### src/rtl/rs232_pkg.sv
// Shared definitions for the RS-232 transmit queue: FSM encoding and default depth.
package rs232_pkg;

  // Default queue depth in bytes; must be a power of two and at least 2.
  localparam int DEFAULT_DEPTH = 16;

  // Byte-feeding FSM states.
  typedef enum logic [1:0] {
    IDLE  = 2'd0,
    LOAD  = 2'd1,
    START = 2'd2,
    WAIT  = 2'd3
  } tx_state_t;

endpackage

### src/rtl/rs232_fifo.sv
// Byte FIFO with inferred RAM (registered read), wrapping pointers and a
// registered count from which full and empty are derived.
module rs232_fifo
  import rs232_pkg::*;
#(
  parameter int DEPTH = DEFAULT_DEPTH,
  parameter int CW    = $clog2(DEPTH) + 1
) (
  input  logic          clk,
  input  logic          rst,
  input  logic [7:0]    wr_data,
  input  logic          wr_en,
  input  logic          rd_en,
  output logic [7:0]    rd_data,
  output logic [CW-1:0] count,
  output logic          full,
  output logic          empty
);

  localparam int AW = $clog2(DEPTH);

  logic [7:0]    mem [0:DEPTH-1];
  logic [7:0]    rd_data_reg;
  logic [AW-1:0] wr_ptr_reg;
  logic [AW-1:0] rd_ptr_reg;
  logic [CW-1:0] count_reg;
  logic [CW-1:0] count_next;
  logic          full_reg;
  logic          empty_reg;
  logic          wr_accept;
  logic          rd_accept;

  // A write while full is dropped even if a pop happens in the same cycle,
  // because the decision uses the registered full flag.
  assign wr_accept = wr_en && !full_reg && !rst;
  assign rd_accept = rd_en && !empty_reg;

  // Next count: +1 for an accepted write, -1 for a pop, unchanged for both.
  always_comb begin
    count_next = count_reg;
    case ({wr_accept, rd_accept})
      2'b10:   count_next = count_reg + 1'b1;
      2'b01:   count_next = count_reg - 1'b1;
      default: count_next = count_reg;
    endcase
  end

  // Storage array: synchronous write, registered read of the current head.
  // The head is re-read every cycle so rd_data always reflects rd_ptr one
  // cycle later; the consumer waits at least one cycle after any pointer move.
  always_ff @(posedge clk) begin
    if (wr_accept) begin
      mem[wr_ptr_reg] <= wr_data;
    end
    rd_data_reg <= mem[rd_ptr_reg];
  end

  // Pointers, count and the flags derived from the next count.
  always_ff @(posedge clk) begin
    if (rst) begin
      wr_ptr_reg <= '0;
      rd_ptr_reg <= '0;
      count_reg  <= '0;
      full_reg   <= 1'b0;
      empty_reg  <= 1'b1;
    end else begin
      if (wr_accept) begin
        wr_ptr_reg <= wr_ptr_reg + 1'b1;
      end
      if (rd_accept) begin
        rd_ptr_reg <= rd_ptr_reg + 1'b1;
      end
      count_reg <= count_next;
      full_reg  <= (count_next == CW'(DEPTH));
      empty_reg <= (count_next == '0);
    end
  end

  assign rd_data = rd_data_reg;
  assign count   = count_reg;
  assign full    = full_reg;
  assign empty   = empty_reg;

endmodule

### src/rtl/rs232_tx_queue.sv
// RS-232 transmit queue: buffers bytes and hands them one at a time to the
// transmitter, waiting for a rising edge of transmit_done between bytes.
module rs232_tx_queue
  import rs232_pkg::*;
#(
  parameter int DEPTH = DEFAULT_DEPTH,
  parameter int CW    = $clog2(DEPTH) + 1
) (
  input  logic          clk,
  input  logic          rst,
  input  logic [7:0]    wr_data,
  input  logic          wr_en,
  output logic          full,
  output logic          empty,
  output logic [CW-1:0] count,
  output logic          overflow,
  output logic [7:0]    data_transmit,
  output logic          start_transmit,
  input  logic          transmit_done
);

  tx_state_t  state_reg;
  tx_state_t  state_next;
  logic       done_prev_reg;
  logic       done_rise;
  logic       pop;
  logic       overflow_reg;
  logic [7:0] data_transmit_reg;
  logic       start_transmit_reg;
  logic [7:0] head_data;
  logic       fifo_full;
  logic       fifo_empty;

  rs232_fifo #(
    .DEPTH (DEPTH),
    .CW    (CW)
  ) u_fifo (
    .clk     (clk),
    .rst     (rst),
    .wr_data (wr_data),
    .wr_en   (wr_en),
    .rd_en   (pop),
    .rd_data (head_data),
    .count   (count),
    .full    (fifo_full),
    .empty   (fifo_empty)
  );

  // A done level carried over from an earlier byte never looks like a rise.
  assign done_rise = transmit_done && !done_prev_reg;

  // Next-state logic; transmit_done only matters in WAIT.
  always_comb begin
    state_next = state_reg;
    pop        = 1'b0;
    case (state_reg)
      IDLE: begin
        if (!fifo_empty) begin
          state_next = LOAD;
        end
      end
      LOAD: begin
        pop        = 1'b1;
        state_next = START;
      end
      START: begin
        state_next = WAIT;
      end
      WAIT: begin
        if (done_rise) begin
          state_next = IDLE;
        end
      end
      default: begin
        state_next = IDLE;
      end
    endcase
  end

  // State register, done history, and registered transmitter-facing outputs.
  // start_transmit is registered from the next state so it is high exactly
  // while the FSM sits in START, without a combinational output path.
  always_ff @(posedge clk) begin
    if (rst) begin
      state_reg          <= IDLE;
      done_prev_reg      <= 1'b0;
      data_transmit_reg  <= 8'h00;
      start_transmit_reg <= 1'b0;
    end else begin
      state_reg          <= state_next;
      done_prev_reg      <= transmit_done;
      start_transmit_reg <= (state_next == START);
      if (state_reg == LOAD) begin
        data_transmit_reg <= head_data;
      end
    end
  end

  // Sticky overflow: set by any write attempted while full, cleared by reset.
  always_ff @(posedge clk) begin
    if (rst) begin
      overflow_reg <= 1'b0;
    end else if (wr_en && fifo_full) begin
      overflow_reg <= 1'b1;
    end
  end

  assign full           = fifo_full;
  assign empty          = fifo_empty;
  assign overflow       = overflow_reg;
  assign data_transmit  = data_transmit_reg;
  assign start_transmit = start_transmit_reg;

endmodule

### config.mk
export PLATFORM = ihp-sg13g2
export DESIGN_NAME = rs232_tx_queue
export DESIGN_NICKNAME = d
export VERILOG_FILES = /design/src/rtl/rs232_pkg.sv /design/src/rtl/rs232_fifo.sv /design/src/rtl/rs232_tx_queue.sv
export SDC_FILE = /design/constraint.sdc
export NUM_CORES = 1
export LEC_CHECK = 0
export ABC_CLOCK_PERIOD_IN_PS = 1300
export BUFFER_PORTS_ARGS = -buffer_cell sg13g2_buf_1
export CORE_MARGIN = 25
export CORE_UTILIZATION = 56
export CTS_BUF_LIST = sg13g2_buf_8
export CTS_CLUSTER_SIZE = 8
export DETAILED_ROUTE_END_ITERATION = 16
export PLACE_DENSITY = 0.8
export SYNTH_ARGS = -nofsm -noshare
export SYNTH_HDL_FRONTEND = slang
export SYNTH_HIERARCHICAL = 1
export SYNTH_SLANG_ARGS = --single-unit
### constraint.sdc
create_clock -name clk -period 1.3 [get_ports clk]
set_clock_uncertainty 0.1 [all_clocks]
set_input_delay 0.065 -clock clk [delete_from_list [all_inputs] [get_ports clk]]
set_output_delay 0.065 -clock clk [all_outputs]
set_load 0.02 [all_outputs]
==> results of run 1 <==
## cell usage in the layout (no fill, tap or decap), types with 5 or more instances in the layout
cell / instances
mux2_1: 132
buf_1: 82
nand3_1: 12
nor3_2: 6
nor2b_1: 5
inv_1: 13
mux4_1: 36
buf_8: 63
buf_2: 16
nor2_1: 19
dlygate4sd3_1: 10
dfrbpq_1: 162
nand2_1: 20
nand2_2: 15
buf_4: 8
a21oi_1: 8
tiehi: 164
xnor2_1: 7
a21oi_2: 8
## worst max path at each step
stage                       startpoint         endpoint  slack [ns]  depth (start not counted)
after global placement    state_reg[1]     u_fifo/empty       0.009                          8
after detailed placement  state_reg[1]     u_fifo/empty       -0.09                          8
final                     state_reg[1]      u_fifo/full       -0.06                          9
after global routing      state_reg[1]     u_fifo/empty       -0.12                          8
after floorplan           state_reg[1]     u_fifo/empty      0.0005                         10
after CTS                 state_reg[1]  u_fifo/count[2]     -0.0004                          9
## power by group through the flow
stage	Combinational, mW	Clock [mW]	Sequential [mW]
after floorplan	0.945	0	7.88
after global placement	1.19	0	7.88
after detailed placement	1.23	0	7.91
after CTS	1.28	4.30	7.86
after global routing	1.41	4.52	7.90
final	1.31	4.27	7.86
## cell type report
cell class                 instances  area (µm²)
sequential                       164        8040
multi-input combinational        306        5200
timing repair buffer             130        1350
clock buffer                      49        1160
tie                              164        1190
fill                             968        7130
inverter                          10        85.3
clock inverter                     5        27.2
## cells by family (layout without fill, tap and decap cells)
logic type,Yosys count,count (layout)
other,2,164
buffers and inverters,61,194
XOR/XNOR,11,11
AND/OR/NAND/NOR,102,102
flip-flops,164,164
AO/OA/AOI/OAI,25,25
multiplexers,168,168
## stage by stage
step / hold slack (ns) / worst slack, ns / area, µm²
floorplan: 0.0149 / 0.000521 / 14900
global placement: 0.131 / 0.00886 / 15500
detailed placement: 0.140 / -0.0855 / 15500
CTS: 0.00540 / -0.000418 / 16900
global route: 0.0276 / -0.122 / 17000
finish: 0.0376 / -0.0590 / 17000
## metal layers
layer / vias to the layer above / track usage / share of wire / wire [µm]
Metal1: 2485 / - / - / -
Metal2: 2216 / 0.195 / 0.54 / 12800
Metal3: 92 / 0.115 / 0.42 / 10000
Metal4: 0 / 0.00177 / 0.035 / 823
Metal5: - / 0 / 0 / 0
## what timing repair did
item | 4_1_cts | 5_1_grt
gates resized for setup | 4 | 23
setup buffers | 8 | 7
setup endpoints to repair | 7 | 79
hold buffers | 10 | 0
endpoints found under the hold margin | 30 | 0
pin swaps | 2 | 10
## critical path, delay by kind of cell, from the launching register on
family | cells | cell delay, ns
AND/OR/NAND/NOR | 4 | 0.40
buffers and inverters | 4 | 0.36
AO/OA/AOI/OAI | 1 | 0.21
flip-flops | 1 | 0.18
==> results.cfg, run 1 <==
[die]
die-area_mm2 = 0.0427
tapCellCount = 0
ios = 29
start_util = 0.569
die_x_um = 207
die_h_um = 207
rows = 41
fp.coreArea_mm2 = 0.0242

[sta]
finalSetupViolCount = 2
fin_tns_setup_ns = -0.0895
slew_headroom = 0.848
maxSlewViolCount = 0
fin_crit_ns = 1.36
layout_setup_ws_ns = -0.0590
post-route-period-util = 1.05
hold_violations = 0
rsz0062_at_grt = true
fmax_mhz = 736
drv_fanout = 1
tightest_slew_ns = 0.380

[routing]
drc_errors = 0
drt-pass1-iter-count = 4
detail-route-antenna-nets = 0
dr.first_iter.drc_count = 235
wl_um = 23700
detail_route.wl_per_cell_um = 28.6
vias_per_cell = 5.79
route.vias.total = 4793

[logic_synthesis]
yosysTopAreaCell = dfrbpq_1
syn_inst = 533
syn_area_mm2 = 0.0138
ys_types = 37
synth_flop_cell = dfrbpq_1
synth_xor_xnor_area_share = 0.0116
ys_seq_area_frac = 0.584
synth-seq-cells = 164
synthTopCellsByCount = dfrbpq_1, mux2_1, mux4_1, nand2_1, buf_1
synth_comb_area_leader = multiplexers
synth_most_common_cell = dfrbpq_1
yosysWarningCount = 4
ys_top_cells_by_area = dfrbpq_1, mux2_1, mux4_1
synthMuxAreaShare = 0.274
syn_avg_cell_area_um2 = 25.8
yosys.area_share.simple = 0.0671
synth_top_area_frac = 0.584
synth_compound_area_frac = 0.0208

[layout]
post-route-util = 0.705
layout-drive-gt1-share = 0.155
area_growth_pct = 23.9
largest_reg_flops = 128
fin_nets = 837
n_antenna_cell = 0
final_cells = 828

[power]
cellPowerDensity_mw_per_mm2 = 788
netSwitchingFraction = 0.170
clock_power_share = 0.318
p_leak_nw = 578
p_int_mw = 11.2
comb_power_share = 0.097
ir_drop_uv = 5370
switchingPower_mw = 2.28
power_mw = 13.4
seq_power_share = 0.585

[setup_path]
cpMaxStageDelayCell = a221oi_1
cp_cell_sequence = nand2b_2 > inv_16 > nor2b_2 > buf_2 > nor4_2 > buf_2 > a221oi_1 > buf_1 > nor3_2
r2r-end = u_fifo/full
arrival_ns = 1.45
reg2reg_depth = 9
cp_max_fo = 4
max_stage_delay_ns = 0.21
reg2reg_from = state_reg[1]
path_class = flip-flop to flip-flop
rrSetupSlack_ns = -0.06
worst_path_most_repeated_cell = buf_2
cp-start-kind = flip-flop
cp.required_ns = 1.39
crit_path_end_kind = flip-flop

[status]
status = finished, violations left
failed_checks = max-fanout violations, negative setup slack

[flow_run]
maxCapViolations = 0

[clock_tree]
cts-root-buf = buf_8
cts_buffers = 49
tritoncts = built
clk_path_buf_depth = 3
clock_latency_ns = 0.30
clk_pin_slew_worst_paths_ns = 0.03
ctsHtreeMaxLevel = 5
cts_sinks = 164

[placed_design]
post-dp-hpwl_um = 16500
dp_cells = 750
port_buffers = 28
gp_congestion = 0.509

[hold_path]
hold_depth = 3
hold_class = input port to flip-flop
holdPathEnd = u_fifo/mem[9][6]
min_from = wr_data[6]

[global_route]
grt-ovfl-total = 0
grt_usage = 0.0758
grt_max_degree = 17
grt_pass1_wl_um = 36400
antenna_found_initial = 0
grt_pass1_vias = 5207
(Power assumes the default switching activity.)
==> inputs of run 2 (changes only) <==
- REMOVE_ABC_BUFFERS: default -> 1
==> results.cfg, run 2 (synthesized netlist as in run 1, its figures left out) <==
[status]
status = finished, violations left
failed_checks = max-fanout violations, negative setup slack

[hold_path]
hold_depth = 3
min_from = wr_data[7]
holdPathEnd = u_fifo/mem[6][7]
hold_class = input port to flip-flop

[routing]
wl_um = 23100
vias_per_cell = 5.79
metal4_length_um = 609
drc_errors = 0
metal3_length_um = 9880
detail_route.wl_per_cell_um = 28.1
route.vias.total = 4759
detail-route-antenna-nets = 0
drt-pass1-iter-count = 4
dr.first_iter.drc_count = 244
wl_metal2_um = 12600

[setup_path]
cp-start-kind = flip-flop
cpMaxStageDelayCell = dfrbpq_1
crit_path_end_kind = flip-flop
reg2reg_depth = 9
path_delay_family = simple AND/OR/NAND/NOR gates
reg2reg_from = state_reg[1]
arrival_ns = 1.41
path_class = flip-flop to flip-flop
cp.required_ns = 1.38
r2r-end = u_fifo/count[2]
rrSetupSlack_ns = -0.03
worst_path_most_repeated_cell = buf_2
cp_max_fo = 4
cp_cell_sequence = nand2b_2 > inv_16 > nor2b_2 > buf_2 > nor4_2 > buf_2 > nand2_2 > a21o_1 > a21oi_2
max_stage_delay_ns = 0.18
crit_buf_inv = 3

[placed_design]
dp_cells = 748
port_buffers = 28
gp_congestion = 0.497
post-dp-hpwl_um = 16500

[power]
ir_drop_uv = 5330
switchingPower_mw = 2.25
cellPowerDensity_mw_per_mm2 = 787
seq_power_share = 0.586
comb_power_share = 0.096
p_int_mw = 11.1
power_mw = 13.4
netSwitchingFraction = 0.168
p_leak_nw = 578
clock_power_share = 0.318

[global_route]
grt_pass1_wl_um = 36600
antenna_found_initial = 0
grt_pass1_vias = 5195
grt-ovfl-total = 0
grt_usage = 0.0755
grt_max_degree = 17

[die]
ios = 29
die_x_um = 207
fp.coreArea_mm2 = 0.0242
die-area_mm2 = 0.0427
start_util = 0.569
rows = 41
tapCellCount = 0
die_h_um = 207

[layout]
layout_commonest_cell = tiehi
area_growth_pct = 23.8
final_cells = 822
post-route-util = 0.704
n_antenna_cell = 0
layout-drive-gt1-share = 0.152
largest_reg_flops = 128
fin_nets = 832
final_cell_mix = tiehi, dfrbpq_1, mux2_1

[sta]
tightest_slew_ns = 0.339
slew_headroom = 0.865
hold_violations = 0
rsz0062_at_grt = true
layout_setup_ws_ns = -0.0305
fmax_mhz = 752
maxSlewViolCount = 0
fin_crit_ns = 1.33
post-route-period-util = 1.02
drv_fanout = 1
finalSetupViolCount = 4
fin_tns_setup_ns = -0.101

[clock_tree]
cts-root-buf = buf_8
ctsHtreeMaxLevel = 5
tritoncts = built
clock_latency_ns = 0.31
cts_buffers = 49
clk_path_buf_depth = 3
cts_sinks = 164
clk_pin_slew_worst_paths_ns = 0.02

[flow_run]
maxCapViolations = 0
==> run 2: per-stage QoR <==
step           setup slack, ns  cell area [µm²]  hold WS (ns)
3_5_place_dp           -0.0574            15500         0.136
2_1_floorplan           -0.672            14400        0.0149
4_1_cts                -0.0307            16900        0.0152
3_3_place_gp           0.00429            15500         0.127
6_report               -0.0305            17000        0.0397
5_1_grt                 -0.116            17000        0.0297
==> run 2: power groups by stage <==
stage               Clock, mW  Sequential, mW  Combinational (mW)
global placement            0            7.88                1.20
floorplan                   0            7.92               0.860
detailed placement          0            7.91                1.24
CTS                      4.30            7.85                1.28
global route             4.53            7.89                1.40
finish                   4.26            7.85                1.29
==> run 2: area by class of cell <==
| class | instances | area (µm²) |
|---|---|---|
| tie cells | 164 | 1190 |
| multi-input cells | 306 | 5200 |
| clock inverters | 4 | 21.8 |
| clock buffers | 49 | 1160 |
| fillers | 976 | 7150 |
| repair buffers | 125 | 1340 |
| flip-flops and latches | 164 | 8040 |
| inverters | 10 | 85.3 |
==> run 2: worst max path at each step <==
stage / cells after the start / start / slack [ns] / to
after floorplan: 4 / u_fifo/rd_ptr_reg[0] / -0.67 / u_fifo/rd_data[1]
after global placement: 7 / state_reg[1] / 0.004 / u_fifo/empty
after detailed placement: 7 / state_reg[1] / -0.06 / u_fifo/empty
after CTS: 9 / state_reg[1] / -0.03 / u_fifo/count[2]
after global routing: 9 / state_reg[1] / -0.12 / u_fifo/count[2]
final: 9 / state_reg[1] / -0.03 / u_fifo/count[2]
==> run 2: worst register-to-register path, stage by stage (launching register included) <==
cell and delay [ns]:
dfrbpq_1 0.18, nand2b_2 0.15, inv_16 0.04, nor2b_2 0.09, buf_2 0.08, nor4_2 0.17, buf_2 0.15, nand2_2 0.06
a21o_1 0.13, a21oi_2 0.06
==> run 2: timing repair <==
item	4_1_cts	5_1_grt
pin swaps	4	9
hold buffers	9	0
setup buffers	4	8
setup endpoints to repair	23	101
hold endpoints to repair	26	0
resized for setup	6	23
==> run 2: layer usage <==
layer / global-route usage / share of wire
Metal2: 0.192 / 0.54
Metal3: 0.118 / 0.43
Metal4: 0.000624 / 0.026
Metal5: 0 / 0.0035
==> inputs of run 3 (changes only) <==
- SETUP_SLACK_MARGIN: default -> 0.05
==> results.cfg, run 3 (synthesized netlist as in run 1, its figures left out) <==
[global_route]
antenna_found_initial = 0
grt-ovfl-total = 0
grt_usage = 0.0759
grt_pass1_wl_um = 36800
grt_pass1_vias = 5213
grt_max_degree = 17

[placed_design]
post-dp-hpwl_um = 16500
gp_congestion = 0.497
port_buffers = 28

[layout]
final_cell_mix = tiehi, dfrbpq_1, mux2_1
fill_cells = 957
layout_commonest_cell = tiehi
fin_nets = 834
n_antenna_cell = 0
area_growth_pct = 24.7
layout-drive-gt1-share = 0.167
largest_reg_flops = 128

[setup_path]
path_class = flip-flop to flip-flop
cpMaxStageDelayCell = a221oi_1
max_stage_delay_ns = 0.25
crit_path_end_kind = flip-flop
cp.required_ns = 1.38
arrival_ns = 1.43
cp_cell_sequence = nand2b_2 > inv_16 > nor2b_2 > buf_2 > nor4_2 > buf_1 > a221oi_1 > a22oi_1
cp-start-kind = flip-flop
cp_max_fo = 4

[status]
status = finished, violations left
failed_checks = max-fanout violations, negative setup slack

[die]
start_util = 0.569
die-area_mm2 = 0.0427
die_x_um = 207
rows = 41
die_h_um = 207
fp.coreArea_mm2 = 0.0242
ios = 29
tapCellCount = 0

[clock_tree]
tritoncts = built
clk_pin_slew_worst_paths_ns = 0.03
ctsHtreeMaxLevel = 5
cts-root-buf = buf_8
clk_path_buf_depth = 3
cts_buffers = 49
cts_sinks = 164
clock_latency_ns = 0.31

[sta]
drv_fanout = 1
tightest_slew_ns = 0.344
post-route-period-util = 1.04
layout_setup_ws_ns = -0.0507
maxSlewViolCount = 0
fin_crit_ns = 1.35
fin_hold_ws_ns = 0.0381
finalSetupViolCount = 4
slew_headroom = 0.863
rsz0062_at_grt = true
fin_tns_setup_ns = -0.153
hold_violations = 0
fmax_mhz = 740

[routing]
route.vias.total = 4889
drc_errors = 0
detail_route.wl_per_cell_um = 28.6
detail-route-antenna-nets = 0
vias_per_cell = 5.93
dr.first_iter.drc_count = 295
wl_um = 23500
drt-pass1-iter-count = 4

[power]
clock_power_share = 0.317
p_int_mw = 11.1
comb_power_share = 0.098
seq_power_share = 0.585
cellPowerDensity_mw_per_mm2 = 783
p_leak_nw = 576
ir_drop_uv = 5290
netSwitchingFraction = 0.170
switchingPower_mw = 2.28
power_mw = 13.4

[hold_path]
hold_class = input port to flip-flop

[flow_run]
maxCapViolations = 0
==> run 3: cell count changes in the layout (fill, tap and decap cells not counted) <==
cell / delta
nand2_2: +6
buf_8: +7
buf_2: +2
dfrbpq_2: +1
nor2_2: +1
dfrbpq_1: -1
nor2_1: -1
buf_4: -4
nand2_1: -6
buf_1: -3
==> run 3: worst max-delay path: cells and delay by family (launching register included) <==
kind	cells	cell delay, ns
flip-flops	1	0.17
buffers and inverters	3	0.23
AO/OA/AOI/OAI	2	0.36
AND/OR/NAND/NOR	3	0.37
==> run 3: metal layers <==
layer / GRT usage / vias up / wire, µm
Metal1: - / 2488 / -
Metal2: 0.193 / 2301 / 12900
Metal3: 0.118 / 100 / 10200
Metal4: 0.000416 / 0 / 524
Metal5: 0 / - / 0
==> run 3: what timing repair did <==
| item | in CTS | in global routing |
|---|---|---|
| pin swaps | 7 | 7 |
| setup endpoints to repair | 62 | 138 |
| setup buffers | 8 | 6 |
| hold endpoints to repair | 25 | 0 |
| gates resized for setup | 12 | 38 |
| hold buffers | 9 | 0 |
==> run 3: final cells by class <==
cell class	count	area (µm²)	area share
Tie cell	164	1190	0.0694
Clock inverter	4	21.8	0.00127
Inverter	10	85.3	0.00497
Clock buffer	49	1160	0.0674
Sequential cell	164	8040	0.469
Timing Repair Buffer	127	1440	0.0840
Multi-Input combinational cell	306	5220	0.304
==> run 3: final timing paths <==
kind | from | end | slack [ns] | cells after the start
worst min-delay path | wr_data[7] | u_fifo/mem[6][7] | 0.04 | 3
worst max register to register | state_reg[1] | u_fifo/empty | -0.05 | 8
worst max-delay path | state_reg[1] | u_fifo/empty | -0.05 | 8
worst min register to register | u_fifo/rd_data[3] | data_transmit[3] | 0.18 | 2
==> run 3: through the flow <==
step	std cells	setup slack (ns)	instance area, µm²	utilization
detailed placement	748	-0.0574	15500	0.641
finish	824	-0.0507	17200	0.710
floorplan	644	-0.672	14400	-
CTS	818	-0.0307	16900	0.700
global route	824	-0.110	17200	0.710
global placement	748	0.00429	15500	0.641
==> run 3: power by group through the flow <==
stage	sequential [mW]	clock, mW	combinational (mW)
2_1_floorplan	7.92	0	0.860
3_3_place_gp	7.88	0	1.20
3_5_place_dp	7.91	0	1.24
4_1_cts	7.85	4.30	1.28
5_1_grt	7.89	4.53	1.41
6_report	7.85	4.26	1.31
